[src/rtl/signal_stats_pkg.sv]
// Shared constants, trip-point helpers and the result record for signal_stats.
package signal_stats_pkg;
  localparam int DEF_DW      = 8;
  localparam int DEF_WIN_LEN = 50_000_000;
  localparam int DEF_HYST    = 4;
  localparam int DEF_CNT_W   = 32;

  localparam int ST_DW    = DEF_DW;
  localparam int ST_CNT_W = DEF_CNT_W;

  typedef struct packed {
    logic [ST_DW-1:0]    vmax;
    logic [ST_DW-1:0]    vmin;
    logic [ST_DW-1:0]    vpp;
    logic [ST_DW-1:0]    vmid;
    logic [ST_CNT_W-1:0] edge_cnt;
    logic                no_data;
    logic                flat;
  } stats_t;

  function automatic int unsigned sat_add(int unsigned a, int unsigned b, int unsigned lim);
    return (a + b > lim) ? lim : a + b;
  endfunction

  function automatic int unsigned sat_sub(int unsigned a, int unsigned b);
    return (a > b) ? a - b : 0;
  endfunction
endpackage

[src/rtl/signal_stats_schmitt_edge_counter.sv]
// Hysteresis comparator around a moving threshold plus a saturating rising-edge counter.
module schmitt_edge_counter
  import signal_stats_pkg::*;
#(
  parameter int DW    = DEF_DW,
  parameter int HYST  = DEF_HYST,
  parameter int CNT_W = DEF_CNT_W
) (
  input  logic             clk,
  input  logic             rst,
  input  logic             din_valid,
  input  logic [DW-1:0]    din,
  input  logic [DW-1:0]    thr,
  input  logic             clr,
  output logic             hi,
  output logic [CNT_W-1:0] ecnt,
  output logic             rise
);
  localparam int unsigned DMAX = (1 << DW) - 1;

  logic [DW-1:0] upper, lower;
  logic          fall;

  always_comb begin
    upper = DW'(sat_add(32'(thr), 32'(HYST), DMAX));
    lower = DW'(sat_sub(32'(thr), 32'(HYST)));
    rise  = din_valid && !hi && (din >= upper);
    fall  = din_valid &&  hi && (din <= lower);
  end

  // clr wins over a same-cycle increment; the parent folds that increment in itself.
  always_ff @(posedge clk) begin
    if (rst) begin
      hi   <= 1'b0;
      ecnt <= '0;
    end else begin
      if (rise)      hi <= 1'b1;
      else if (fall) hi <= 1'b0;
      if (clr)                     ecnt <= '0;
      else if (rise && ecnt != '1) ecnt <= ecnt + CNT_W'(1);
    end
  end
endmodule

[src/rtl/signal_stats.sv]
// Windowed max/min/p-p/mid and hysteresis-qualified crossing count; threshold follows last window's midpoint.
module signal_stats
  import signal_stats_pkg::*;
#(
  parameter int DW      = DEF_DW,
  parameter int WIN_LEN = DEF_WIN_LEN,
  parameter int HYST    = DEF_HYST,
  parameter int CNT_W   = DEF_CNT_W
) (
  input  logic             clk,
  input  logic             rst,
  input  logic             din_valid,
  input  logic [DW-1:0]    din,
  output logic             out_valid,
  output logic [DW-1:0]    vmax,
  output logic [DW-1:0]    vmin,
  output logic [DW-1:0]    vpp,
  output logic [DW-1:0]    vmid,
  output logic [CNT_W-1:0] edge_cnt,
  output logic             no_data,
  output logic             flat
);
  // Window counter is wide enough for WIN_LEN even when the crossing counter is narrow.
  localparam int WCW = (CNT_W > $clog2(WIN_LEN)) ? CNT_W : $clog2(WIN_LEN);
  localparam logic [WCW-1:0] LAST  = WCW'(WIN_LEN - 1);
  localparam logic [DW:0]    TWO_H = (DW+1)'(2 * HYST);

  logic [WCW-1:0]   wcnt;
  logic [DW-1:0]    rmax, rmin, thr;
  logic             seen;
  logic             hi_unused, rise;
  logic [CNT_W-1:0] ecnt, ecnt_fin;
  logic [DW-1:0]    nmax, nmin, npp, nmid;
  logic             nseen, close, nflat;

  schmitt_edge_counter #(.DW(DW), .HYST(HYST), .CNT_W(CNT_W)) u_sec (
    .clk(clk), .rst(rst), .din_valid(din_valid), .din(din), .thr(thr), .clr(close),
    .hi(hi_unused), .ecnt(ecnt), .rise(rise)
  );

  always_comb begin
    close    = (wcnt == LAST);
    nmax     = (din_valid && din > rmax) ? din : rmax;
    nmin     = (din_valid && din < rmin) ? din : rmin;
    nseen    = seen | din_valid;
    npp      = nmax - nmin;
    nmid     = DW'(({1'b0, nmax} + {1'b0, nmin}) >> 1);
    nflat    = ({1'b0, npp} < TWO_H);
    ecnt_fin = (rise && ecnt != '1) ? ecnt + CNT_W'(1) : ecnt;
  end

  always_ff @(posedge clk) begin
    if (rst) begin
      wcnt      <= '0;
      rmax      <= '0;
      rmin      <= '1;
      seen      <= 1'b0;
      thr       <= {1'b1, {(DW-1){1'b0}}};
      out_valid <= 1'b0;
      vmax      <= '0;
      vmin      <= '0;
      vpp       <= '0;
      vmid      <= '0;
      edge_cnt  <= '0;
      no_data   <= 1'b0;
      flat      <= 1'b0;
    end else begin
      out_valid <= close;
      if (close) begin
        wcnt <= '0;
        rmax <= '0;
        rmin <= '1;
        seen <= 1'b0;
        if (nseen) begin
          vmax     <= nmax;
          vmin     <= nmin;
          vpp      <= npp;
          vmid     <= nmid;
          edge_cnt <= ecnt_fin;
          no_data  <= 1'b0;
          flat     <= nflat;
          if (!nflat) thr <= nmid;
        end else begin
          vmax     <= '0;
          vmin     <= '0;
          vpp      <= '0;
          vmid     <= '0;
          edge_cnt <= '0;
          no_data  <= 1'b1;
          flat     <= 1'b1;
        end
      end else begin
        wcnt <= wcnt + WCW'(1);
        rmax <= nmax;
        rmin <= nmin;
        seen <= nseen;
      end
    end
  end
endmodule

[config.mk]
export PLATFORM = asap7
export DESIGN_NAME = signal_stats
export DESIGN_NICKNAME = d
export VERILOG_FILES = /design/src/rtl/signal_stats_pkg.sv /design/src/rtl/signal_stats_schmitt_edge_counter.sv /design/src/rtl/signal_stats.sv
export SDC_FILE = /design/constraint.sdc
export NUM_CORES = 1
export LEC_CHECK = 0
export BUFFER_PORTS_ARGS = -buffer_cell BUFx4_ASAP7_75t_R
export CORE_ASPECT_RATIO = 0.75
export CORE_MARGIN = 1.2
export CORE_UTILIZATION = 51
export CORNER = WC
export CTS_CLUSTER_SIZE = 20
export DETAILED_ROUTE_END_ITERATION = 8
export PLACE_DENSITY = 0.75
export SYNTH_ARGS = -nofsm -noshare
export SYNTH_HDL_FRONTEND = slang
export SYNTH_SLANG_ARGS = --single-unit
[constraint.sdc]
# times in ps, capacitances in fF
create_clock -name clk -period 2210 [get_ports clk]
set_input_delay 442 -clock clk [delete_from_list [all_inputs] [get_ports clk]]
set_output_delay 442 -clock clk [all_outputs]
set_load 2 [all_outputs]
== Yosys cells after proc, flatten, opt, wreduce, memory -nomap -nowiden ==
Index checks and enable logic that the tools add are counted.

* Register bits after elaboration: 157
* Bits in latches: 0
* Bits in writable memories: 0
* Bits in read-only memories: 0
* Input port bits: 11
* Output and inout bits: 67
* Word-level logic and storage cells: 57
* Memories: 0

* $add $sub $neg: 6
* $mul: 0
* Divide/modulo/power cells: 0
* Order comparisons: 7
* Equal/unequal tests: 2
* Shift-type cells: 0
* Muxes and demuxes: 14
* Bitwise gates (word level): 2
* Reduce and logical (&&, ||, !) cells: 11

{| class="wikitable"
|+ Operator list
! kind !! count
|-
| adder 32 x 1 -> 32 bit, second input constant || 2
|-
| 2-to-1 mux 32 bit || 2
|-
| 2-to-1 mux 8 bit || 8
|-
| equality test 32 x 26 -> 1 bit, second input constant || 1
|-
| inequality test 32 bit, second input constant || 1
|-
| adder 8 x 3 -> 9 bit, second input constant || 1
|-
| adder 8 x 8 -> 9 bit || 1
|-
| greater-than comparator 9 x 8 -> 1 bit, second input constant || 1
|-
| >= comparator 8 bit || 1
|-
| greater-than comparator 8 x 3 -> 1 bit, second input constant || 1
|-
| greater-than comparator 8 bit || 1
|-
| <= comparator 8 bit || 1
|-
| < comparator 8 x 4 -> 1 bit, second input constant || 1
|-
| < comparator 8 bit || 1
|-
| subtractor 8 x 3 -> 8 bit, second input constant || 1
|-
| subtractor 8 bit || 1
|-
| logical AND 1 bit || 7
|-
| 2-to-1 mux 1 bit || 4
|-
| AND reduction 3 bit || 1
|-
| nonzero test 2 bit || 1
|-
| OR reduction 2 bit || 1
|-
| zero test 1 bit || 1
|-
| inverter 1 bit || 1
|-
| bitwise OR 1 bit || 1
|}

== Longest topological paths before layout ==
Gate-level depths: netlist (run 1).

* Depth in word-level cells: 8
* Gate-level depth with buffers: 19
* Gate-level depth less buffers: 17

== Cells and area by module ==
Synthesis (run 1) repeated with hierarchy kept, for this count alone.

* Cells, all modules: 1107
* Area total of the unflattened synthesis: 138.175 µm²

{| class="wikitable"
|+ Modules (own cells, without submodules)
! module !! times used !! cells each !! area each (µm²) !! seq. area each (µm²)
|-
| signal_stats || 1 || 773 || 97.934 || 36.158
|-
| schmitt_edge_counter || 1 || 334 || 40.241 || 9.623
|}

== Least setup slack after synthesis (run 1) ==
No wires, ideal clock.

* Path type: input to register
* Start: input port din[4]
* End: register thr[5]
* Library setup time: 27.6 ps
* Arrival: 1256.5 ps
* Data required time: 2182.4 ps
* Path slack: 925.9 ps
* Stages on the path: 19
* Path buffers: 4
* Path through: BUFx2 OA222x2 AND4x1 AOI221x1 BUFx2 AO21x1 BUFx2 INVx1 AO21x1 OAI21x1 MAJx2 MAJx2 MAJx2 FAx1 FAx1 INVx1 NAND2x1 OA211x2 BUFx2

* Elaborated cells on any way between the ends: 11
* Classes of those cells: 2 x add/sub; 3 x order compare; 2 x mux; 1 x bitwise; 3 x reduce/logical

{| class="wikitable"
|+ RTL lines
! element !! RTL line !! RTL
|-
| from (decl) || signal_stats.sv:13 || <nowiki>input logic [DW-1:0] din,</nowiki>
|-
| < comparator 8 bit || signal_stats.sv:44 || <nowiki>nmin = (din_valid && din < rmin) ? din : rmin;</nowiki>
|-
| logical AND 1 bit || signal_stats.sv:44 ||
|-
| 2-to-1 mux 8 bit || signal_stats.sv:44 ||
|-
| via nmin[1] || signal_stats.sv:33 || <nowiki>logic [DW-1:0] nmax, nmin, npp, nmid;</nowiki>
|-
| adder 8 x 8 -> 9 bit || signal_stats.sv:47 || <nowiki>nmid = DW'(({1'b0, nmax} + {1'b0, nmin}) >> 1);</nowiki>
|-
| via nmid[5] || signal_stats.sv:33 ||
|-
| to (signal assigned) || signal_stats.sv:58 || <nowiki>thr <= {1'b1, {(DW-1){1'b0}}};</nowiki>
|-
| to (signal assigned) || signal_stats.sv:82 || <nowiki>if (!nflat) thr <= nmid;</nowiki>
|-
| to (decl) || signal_stats.sv:29 || <nowiki>logic [DW-1:0] rmax, rmin, thr;</nowiki>
|}

The timed path passes the listed nets, and every way through them passes these cells.
A chain may end at the register's enable or synchronous reset.

== Worst setup path after layout (run 1) ==
* Start: input port din[4]
* End: register thr[5]

* Elaborated cells on any way between the ends: 11
* Classes of those cells: 2 x add/sub; 3 x order compare; 2 x mux; 1 x bitwise; 3 x reduce/logical

{| class="wikitable"
|+ RTL lines
! element !! RTL line
|-
| greater-than comparator 8 bit or < comparator 8 bit (tied branches) || signal_stats.sv:43, signal_stats.sv:44
|-
| logical AND 1 bit (on tied branches) || signal_stats.sv:43, signal_stats.sv:44
|-
| 2-to-1 mux 8 bit (on tied branches) || signal_stats.sv:43, signal_stats.sv:44
|-
| adder 8 x 8 -> 9 bit * || signal_stats.sv:47
|-
| via nmid[5] || signal_stats.sv:33
|}

Mark *: on every way through the listed nets, which the timed path passes. The rest lies on a longest branch.

==> metrics.md, run 1 <==
| Metric | Value |
|---|---|
| Final GP Congestion | `0.581` |
| RSZ-0062 raised after global routing | `false` |
| YS warnings | `1` |
| Die area | `297 um2` |
| GRT Resource Usage Total | `8.57%` |
| Io pins | `78` |
| Max Cap Viol | `0` |
| Clock skew | `9.51 ps` |
| Status | `finished, final reports clean` |
| Die width | `19.5 um` |
| Fin Setup TNS | `0 ps` |
| Fillers | `1032` |
| Largest net degree at the start of global routing | `65` |
| Crit path max fanout | `10` |
| Core Footprint | `211 um2` |
| Setup crit end kind | `flip-flop` |
| PnR worst setup slack | `1036 ps` |
| R2r setup slk | `1162 ps` |
| Data arrival time of the critical path | `1281 ps` |
| FMAX | `852 MHz` |
| Placed insts | `944` |
| Count of endpoints failing setup in the final report | `0` |
| Placed instance area | `119 um2` |
| Pre-Repair DR Iteration Count | `3` |
| Global-route wire length before repair | `3.28 mm` |
| Fin area | `126 um2` |
| Vias per cell | `7.45` |
| Setup bufs post-CTS | `0` |
| HPWL after DPL | `1.52 mm` |
| Pint | `0.116 mW` |
| Hold buffer count at CTS | `0` |
| DRT Wirelength | `2.08 mm` |
| Starting density of the core | `52.9%` |
| Post-synth design cell area | `112 um2` |
| Slew @ Worst Pin | `229 ps` |
| Hold WC Path Type | `reg -> reg` |
| Total Power | `0.160 mW` |
| Die Height | `15.2 um` |
| Worst-skew pair later-pin latency | `126 ps` |
| CTS Root Cell | `BUFx4` |
| Async SR Flop Fraction | `0%` |
| Sequential Power Share | `42.9%` |
| Num rows | `46` |
| Max Root-Sink Buffers | `2` |
| Antenna cell count | `0` |
| Clk slew on worst S/H paths | `25 ps` |
| Vias in the first global route | `6244` |
| Syn Area/Cell | `0.136 um2` |
| DRT iter0 DRCs | `253` |
| Vias post-DR | `7270` |
| Headroom to the max-slew limit | `28.3%` |
| Setup crit start kind | `input port` |
| Combinational fraction of design power | `15.2%` |
| Sw Share | `26.5%` |
| Area delta synth->final | `13.0%` |
| Sink Count | `157` |
| Hold Fails Final Rpt | `0` |
| Leakage | `1720 nW` |
| Seq/Total Area, Yosys | `41.0%` |
| Psw | `0.0426 mW` |
| P per Cell Area | `1270 mW/mm2` |
| Post_cts resized | `0` |
| Global route overflow | `0` |
| CTS tree | `done` |
| Period utilisation layout | `53.1%` |
| Nets | `887` |
| DR WL/cell | `2.13 um` |
| DR DRC count | `0` |
| H-tree depth | `4` |
| Fin cells | `976` |
| Peak supply drop | `0.625 mV` |
| WP data required | `2317 ps` |
| Share of layout cells above drive strength 1 | `35.7%` |
| Clk network pwr share | `41.9%` |
| Pins over their slew limit | `0` |
| Post-synthesis net count | `837` |
| Final min period | `1174 ps` |
| Seq cells post-synth | `157` |
| Worst slack, placed | `924 ps` |
| Synth Flop Type | `DFFHQNx1` |
| Final ANT Viol Nets | `0` |
| CTS Buf Count | `17` |
| I/O Buffers | `77` |
| Synth Instances | `821` |
| Critical path type | `in -> reg` |
| Post-synthesis cell type count | `36` |
## stage by stage
stage / hold slack (ps) / utilization (%)
6_report: 78.0 / 59.8
5_1_grt: 80.8 / 59.8
4_1_cts: 79.0 / 59.8
3_5_place_dp: 78.3 / 56.3
3_3_place_gp: 76.6 / 56.3
2_1_floorplan: 74.4 / -
## critical path, stage by stage
cell and delay, ps:
BUFx4 49, XOR2x2 58, AND4x1 68, OA21x2 45, OA21x2 65, OAI22x1 38
INVx1 57, AO21x1 49, OAI21x1 19, MAJx2 48, MAJx2 41, MAJx2 47
FAx1 52, FAx1 95, INVx1 27, NAND2x1 15, OA211x2 57
## final cells by class
cell class,instances,area (um2),share of cell area (%)
clock buffer,21,4.65,3.68
clock inverter,11,2.70,2.14
inverter,102,4.46,3.53
multi-input combinational,512,57.9,45.8
sequential,157,45.8,36.2
tap,92,2.68,2.12
timing repair buffer,81,8.16,6.46
## logic make-up (layout without fill, tap and decap cells)
kind of cell | Yosys count | count (layout) | synth area share (%)
adder cells (fa/ha/maj) | 22 | 22 | 2.91
flip-flops | 157 | 157 | 41.0
XOR/XNOR | 54 | 54 | 7.75
buffers and inverters | 152 | 215 | 7.25
AO/OA/AOI/OAI | 174 | 174 | 19.7
AND/OR/NAND/NOR | 262 | 262 | 21.4
## Yosys cell counts (all sizes together), types with 12 or more instances
library cell    n  share of area (%)
AO21           16                1.3
XNOR2          19                2.7
OR4            18                1.6
OR3            34                2.7
DFFHQN        157                 41
NOR2           19                1.5
OAI21          24                2.5
OR2            19                1.5
BUF            50                3.3
AND3           34                2.7
OA211          12                1.3
AND2           71                5.6
OA21           17                1.6
INV           102                4.0
AO22           64                7.5
NAND2          45                3.5
MAJ            17                2.0
XOR2           35                5.0
## metal layers
layer | vias to the layer above | global-route usage, % | routed length, um
M7 | - | 0 | 0
M6 | 0 | 0 | 0
M5 | 0 | 1.53 | 41
M4 | 53 | 3.29 | 217
M3 | 367 | 14.0 | 856
M2 | 3971 | 23.3 | 965
M1 | 2879 | - | -
## state kept, by name, indices dropped and copies added, names as in the netlist
register and cells:
edge_cnt 32, flat 1, no_data 1, out_valid 1
rmax 8, rmin 8, seen 1, thr 8
u_sec.ecnt 32, u_sec.hi 1, vmax 8, vmid 8
vmin 8, vpp 8, wcnt 32
## worst paths after layout
| check | start | to | cells after the start |
|---|---|---|---|
| min | edge_cnt[31] | edge_cnt[31] | 1 |
| max | din[4] | thr[5] | 17 |
| min reg2reg | edge_cnt[31] | edge_cnt[31] | 1 |
| max reg2reg | wcnt[0] | wcnt[31] | 12 |
## placed cells by master (no fill, tap or decap), types with 12 or more instances in the layout
master / instances
DFFHQNx1: 157
INVx1: 102
BUFx4: 78
AND2x2: 71
AO22x1: 64
NAND2x1: 45
XOR2x2: 35
AND3x1: 34
OR3x1: 34
OAI21x1: 24
NOR2x1: 19
XNOR2x2: 19
OR2x2: 19
OR4x1: 18
BUFx10: 18
MAJx2: 17
OA21x2: 17
AO21x1: 16
OA211x2: 12
## power by group through the flow
stage          logic [mW]  clock network [mW]  registers (mW)
6_report           0.0245              0.0672          0.0688
5_1_grt            0.0255              0.0697          0.0688
4_1_cts            0.0243              0.0677          0.0688
3_5_place_dp       0.0242                   0          0.0711
3_3_place_gp       0.0242                   0          0.0711
2_1_floorplan      0.0214                   0          0.0710
Power figures use the tool's default switching activity.
==> run 2: changes to the inputs <==
==> constraint.sdc (replaced) <==
# times in ps, capacitances in fF
create_clock -name clk -period 1150 [get_ports clk]
set_input_delay 230 -clock clk [delete_from_list [all_inputs] [get_ports clk]]
set_output_delay 230 -clock clk [all_outputs]
set_load 2 [all_outputs]
==> metrics.md, run 2 (synthesized netlist as in run 1, its figures left out) <==
| Metric | Value |
|---|---|
| DR DRC count | `0 (unchanged)` |
| Sink Count | `157 (unchanged)` |
| Setup bufs post-CTS | `0 (unchanged)` |
| Count of endpoints failing setup in the final report | `0 (unchanged)` |
| CTS Root Cell | `BUFx4` |
| Hold buffer count at CTS | `0 (unchanged)` |
| Crit-path cells | `OR5x1 -> OR5x1 -> OR4x1 -> OR4x1 -> OR4x1 -> OR4x1 -> OR4x1 -> OR3x1 -> OR4x1 -> OR3x1 -> XOR2x2 -> AND2x2` |
| WP data required | `1252 ps (-1065 ps)` |
| Hold Fails Final Rpt | `0 (unchanged)` |
| Placed instance area | `119 um2 (+0.20%)` |
| Share of layout cells above drive strength 1 | `36.0% (+0.22 points)` |
| Pre-Repair DR Iteration Count | `6 (+3)` |
| Setup crit start kind | `flip-flop` |
| CTS Buf Count | `17 (unchanged)` |
| Fillers | `1071 (+3.8%)` |
| DRT Wirelength | `2.02 mm (-2.8%)` |
| Worst path max stage delay | `103 ps (+8 ps)` |
| HPWL after DPL | `1.48 mm (-3.0%)` |
| Crit path max-delay family | `simple AND/OR/NAND/NOR gates` |
| Final ANT Viol Nets | `0 (unchanged)` |
| Largest net degree at the start of global routing | `63 (-3.1%)` |
| Fin Setup TNS | `0 ps (unchanged)` |
| Starting density of the core | `52.9% (unchanged)` |
| Max Cap Viol | `0 (unchanged)` |
| Critical path type | `reg -> reg` |
| Core Footprint | `211 um2 (unchanged)` |
| Worst path bufs/invs | `0 (-3)` |
| Commonest non-fill, non-tap cells in the layout | `DFFHQNx1 (157), INVx1 (102), BUFx4 (78)` |
| Final GP Congestion | `0.567 (-2.4%)` |
| P per Cell Area | `2460 mW/mm2 (+94%)` |
| Area of the multi-input gates | `57.9 um2 (unchanged)` |
| Io pins | `78 (unchanged)` |
| GRT Resource Usage Total | `8.34% (-0.23 points)` |
| Vias per cell | `7.39 (-0.75%)` |
| Worst-skew pair later-pin latency | `125 ps (about the same)` |
| Crit path max fanout | `5 (-5)` |
| Area delta synth->final | `13.3%` |
| Headroom to the max-slew limit | `17.7% (-11 points)` |
| Commonest non-fill, non-tap cell in the layout | `DFFHQNx1` |
| Antenna cell count | `0 (unchanged)` |
| Pins over their slew limit | `0 (unchanged)` |
| Period utilisation layout | `91.0%` |
| Final min period | `1046 ps` |
| Max Root-Sink Buffers | `2 (unchanged)` |
| Crit path top cell by count | `OR4x1` |
| DR WL/cell | `2.07 um (-3.1%)` |
| FMAX | `956 MHz` |
| Vias in the first global route | `6444 (+3.2%)` |
| Hold WC Path Type | `reg -> reg` |
| Data arrival time of the critical path | `1148 ps (-133 ps)` |
| Num rows | `46 (unchanged)` |
| Die width | `19.5 um (unchanged)` |
| Slew @ Worst Pin | `263 ps (+34.2 ps)` |
| I/O Buffers | `77 (unchanged)` |
| Peak supply drop | `1.15 mV (+84%)` |
| CTS tree | `done` |
| Die area | `297 um2 (unchanged)` |
| Nets | `890 (+0.34%)` |
| DRT iter0 DRCs | `220 (-13%)` |
| Leakage | `1730 nW (+0.62%)` |
| Sequential cell area | `45.8 um2 (unchanged)` |
| Fin area | `127 um2 (+0.23%)` |
| H-tree depth | `4 (unchanged)` |
| Global route overflow | `0 (unchanged)` |
| Global-route wire length before repair | `3.22 mm (-1.9%)` |
| Clock skew | `8.60 ps (-0.905 ps)` |
| Crit-path slowest cell | `DFFHQNx1` |
| Setup crit end kind | `flip-flop` |
| Clk slew on worst S/H paths | `26 ps (about the same)` |
| Vias post-DR | `7238 (-0.44%)` |
| Status | `finished, final reports clean` |
| Largest registers | `edge_cnt (32), u_sec.ecnt (32), wcnt (32)` |
| Die Height | `15.2 um (unchanged)` |
| Post_cts resized | `0 (unchanged)` |
| RSZ-0062 raised after global routing | `false` |
==> run 2: path summary, 6_finish.rpt <==
kind	to	startpoint	slack [ps]	cells past startpoint
hold / removal	vmid[4]	vmid[4]	78	1
setup / recovery	wcnt[31]	wcnt[0]	104	12
hold reg to reg	vmid[4]	vmid[4]	78	1
setup reg to reg	wcnt[31]	wcnt[0]	104	12
==> run 2: cell type report <==
cell class              instances  share of cell area (%)
multi-input cells             512                    45.7
flip-flops and latches        157                    36.2
repair buffers                 84                    6.63
clock buffers                  22                    3.95
inverters                     102                    3.52
well taps                      92                    2.12
clock inverters                10                    1.90
==> run 2: stage by stage <==
step                      util [%]  hold WS, ps  instances  setup WS [ps]  total power [mW]
final                         59.9         78.2        979            104             0.312
after global routing          59.9         81.8        979           80.4             0.319
after CTS                     59.9         79.5        979            104             0.313
after detailed placement      56.4         79.1        947           71.6             0.182
after global placement        56.4         77.2        947           85.1             0.182
after floorplan                  -         74.4        821           77.9             0.176
==> run 2: metal layers <==
layer / up-vias / GRT usage (%) / wire length (um)
M4: 61 / 2.98 / 182
M3: 361 / 14.2 / 856
M6: 0 / 0 / 0
M7: - / 0 / 0
M2: 3931 / 21.8 / 940
M5: 0 / 2.01 / 44
M1: 2885 / - / -
==> run 2: report_power, final <==
group          total [mW]  switching [mW]  leakage (nW)  internal, mW
combinational      0.0464          0.0239          1200        0.0213
clock               0.134          0.0557           126        0.0778
sequential          0.132         0.00196           403         0.129
==> run 2: worst register-to-register path: stages (launching register included) <==
cell and delay [ps]:
DFFHQNx1 103, OR5x1 94, OR5x1 102, OR4x1 86
OR4x1 85, OR4x1 87, OR4x1 87, OR4x1 83
OR3x1 72, OR4x1 83, OR3x1 59, XOR2x2 53
AND2x2 28
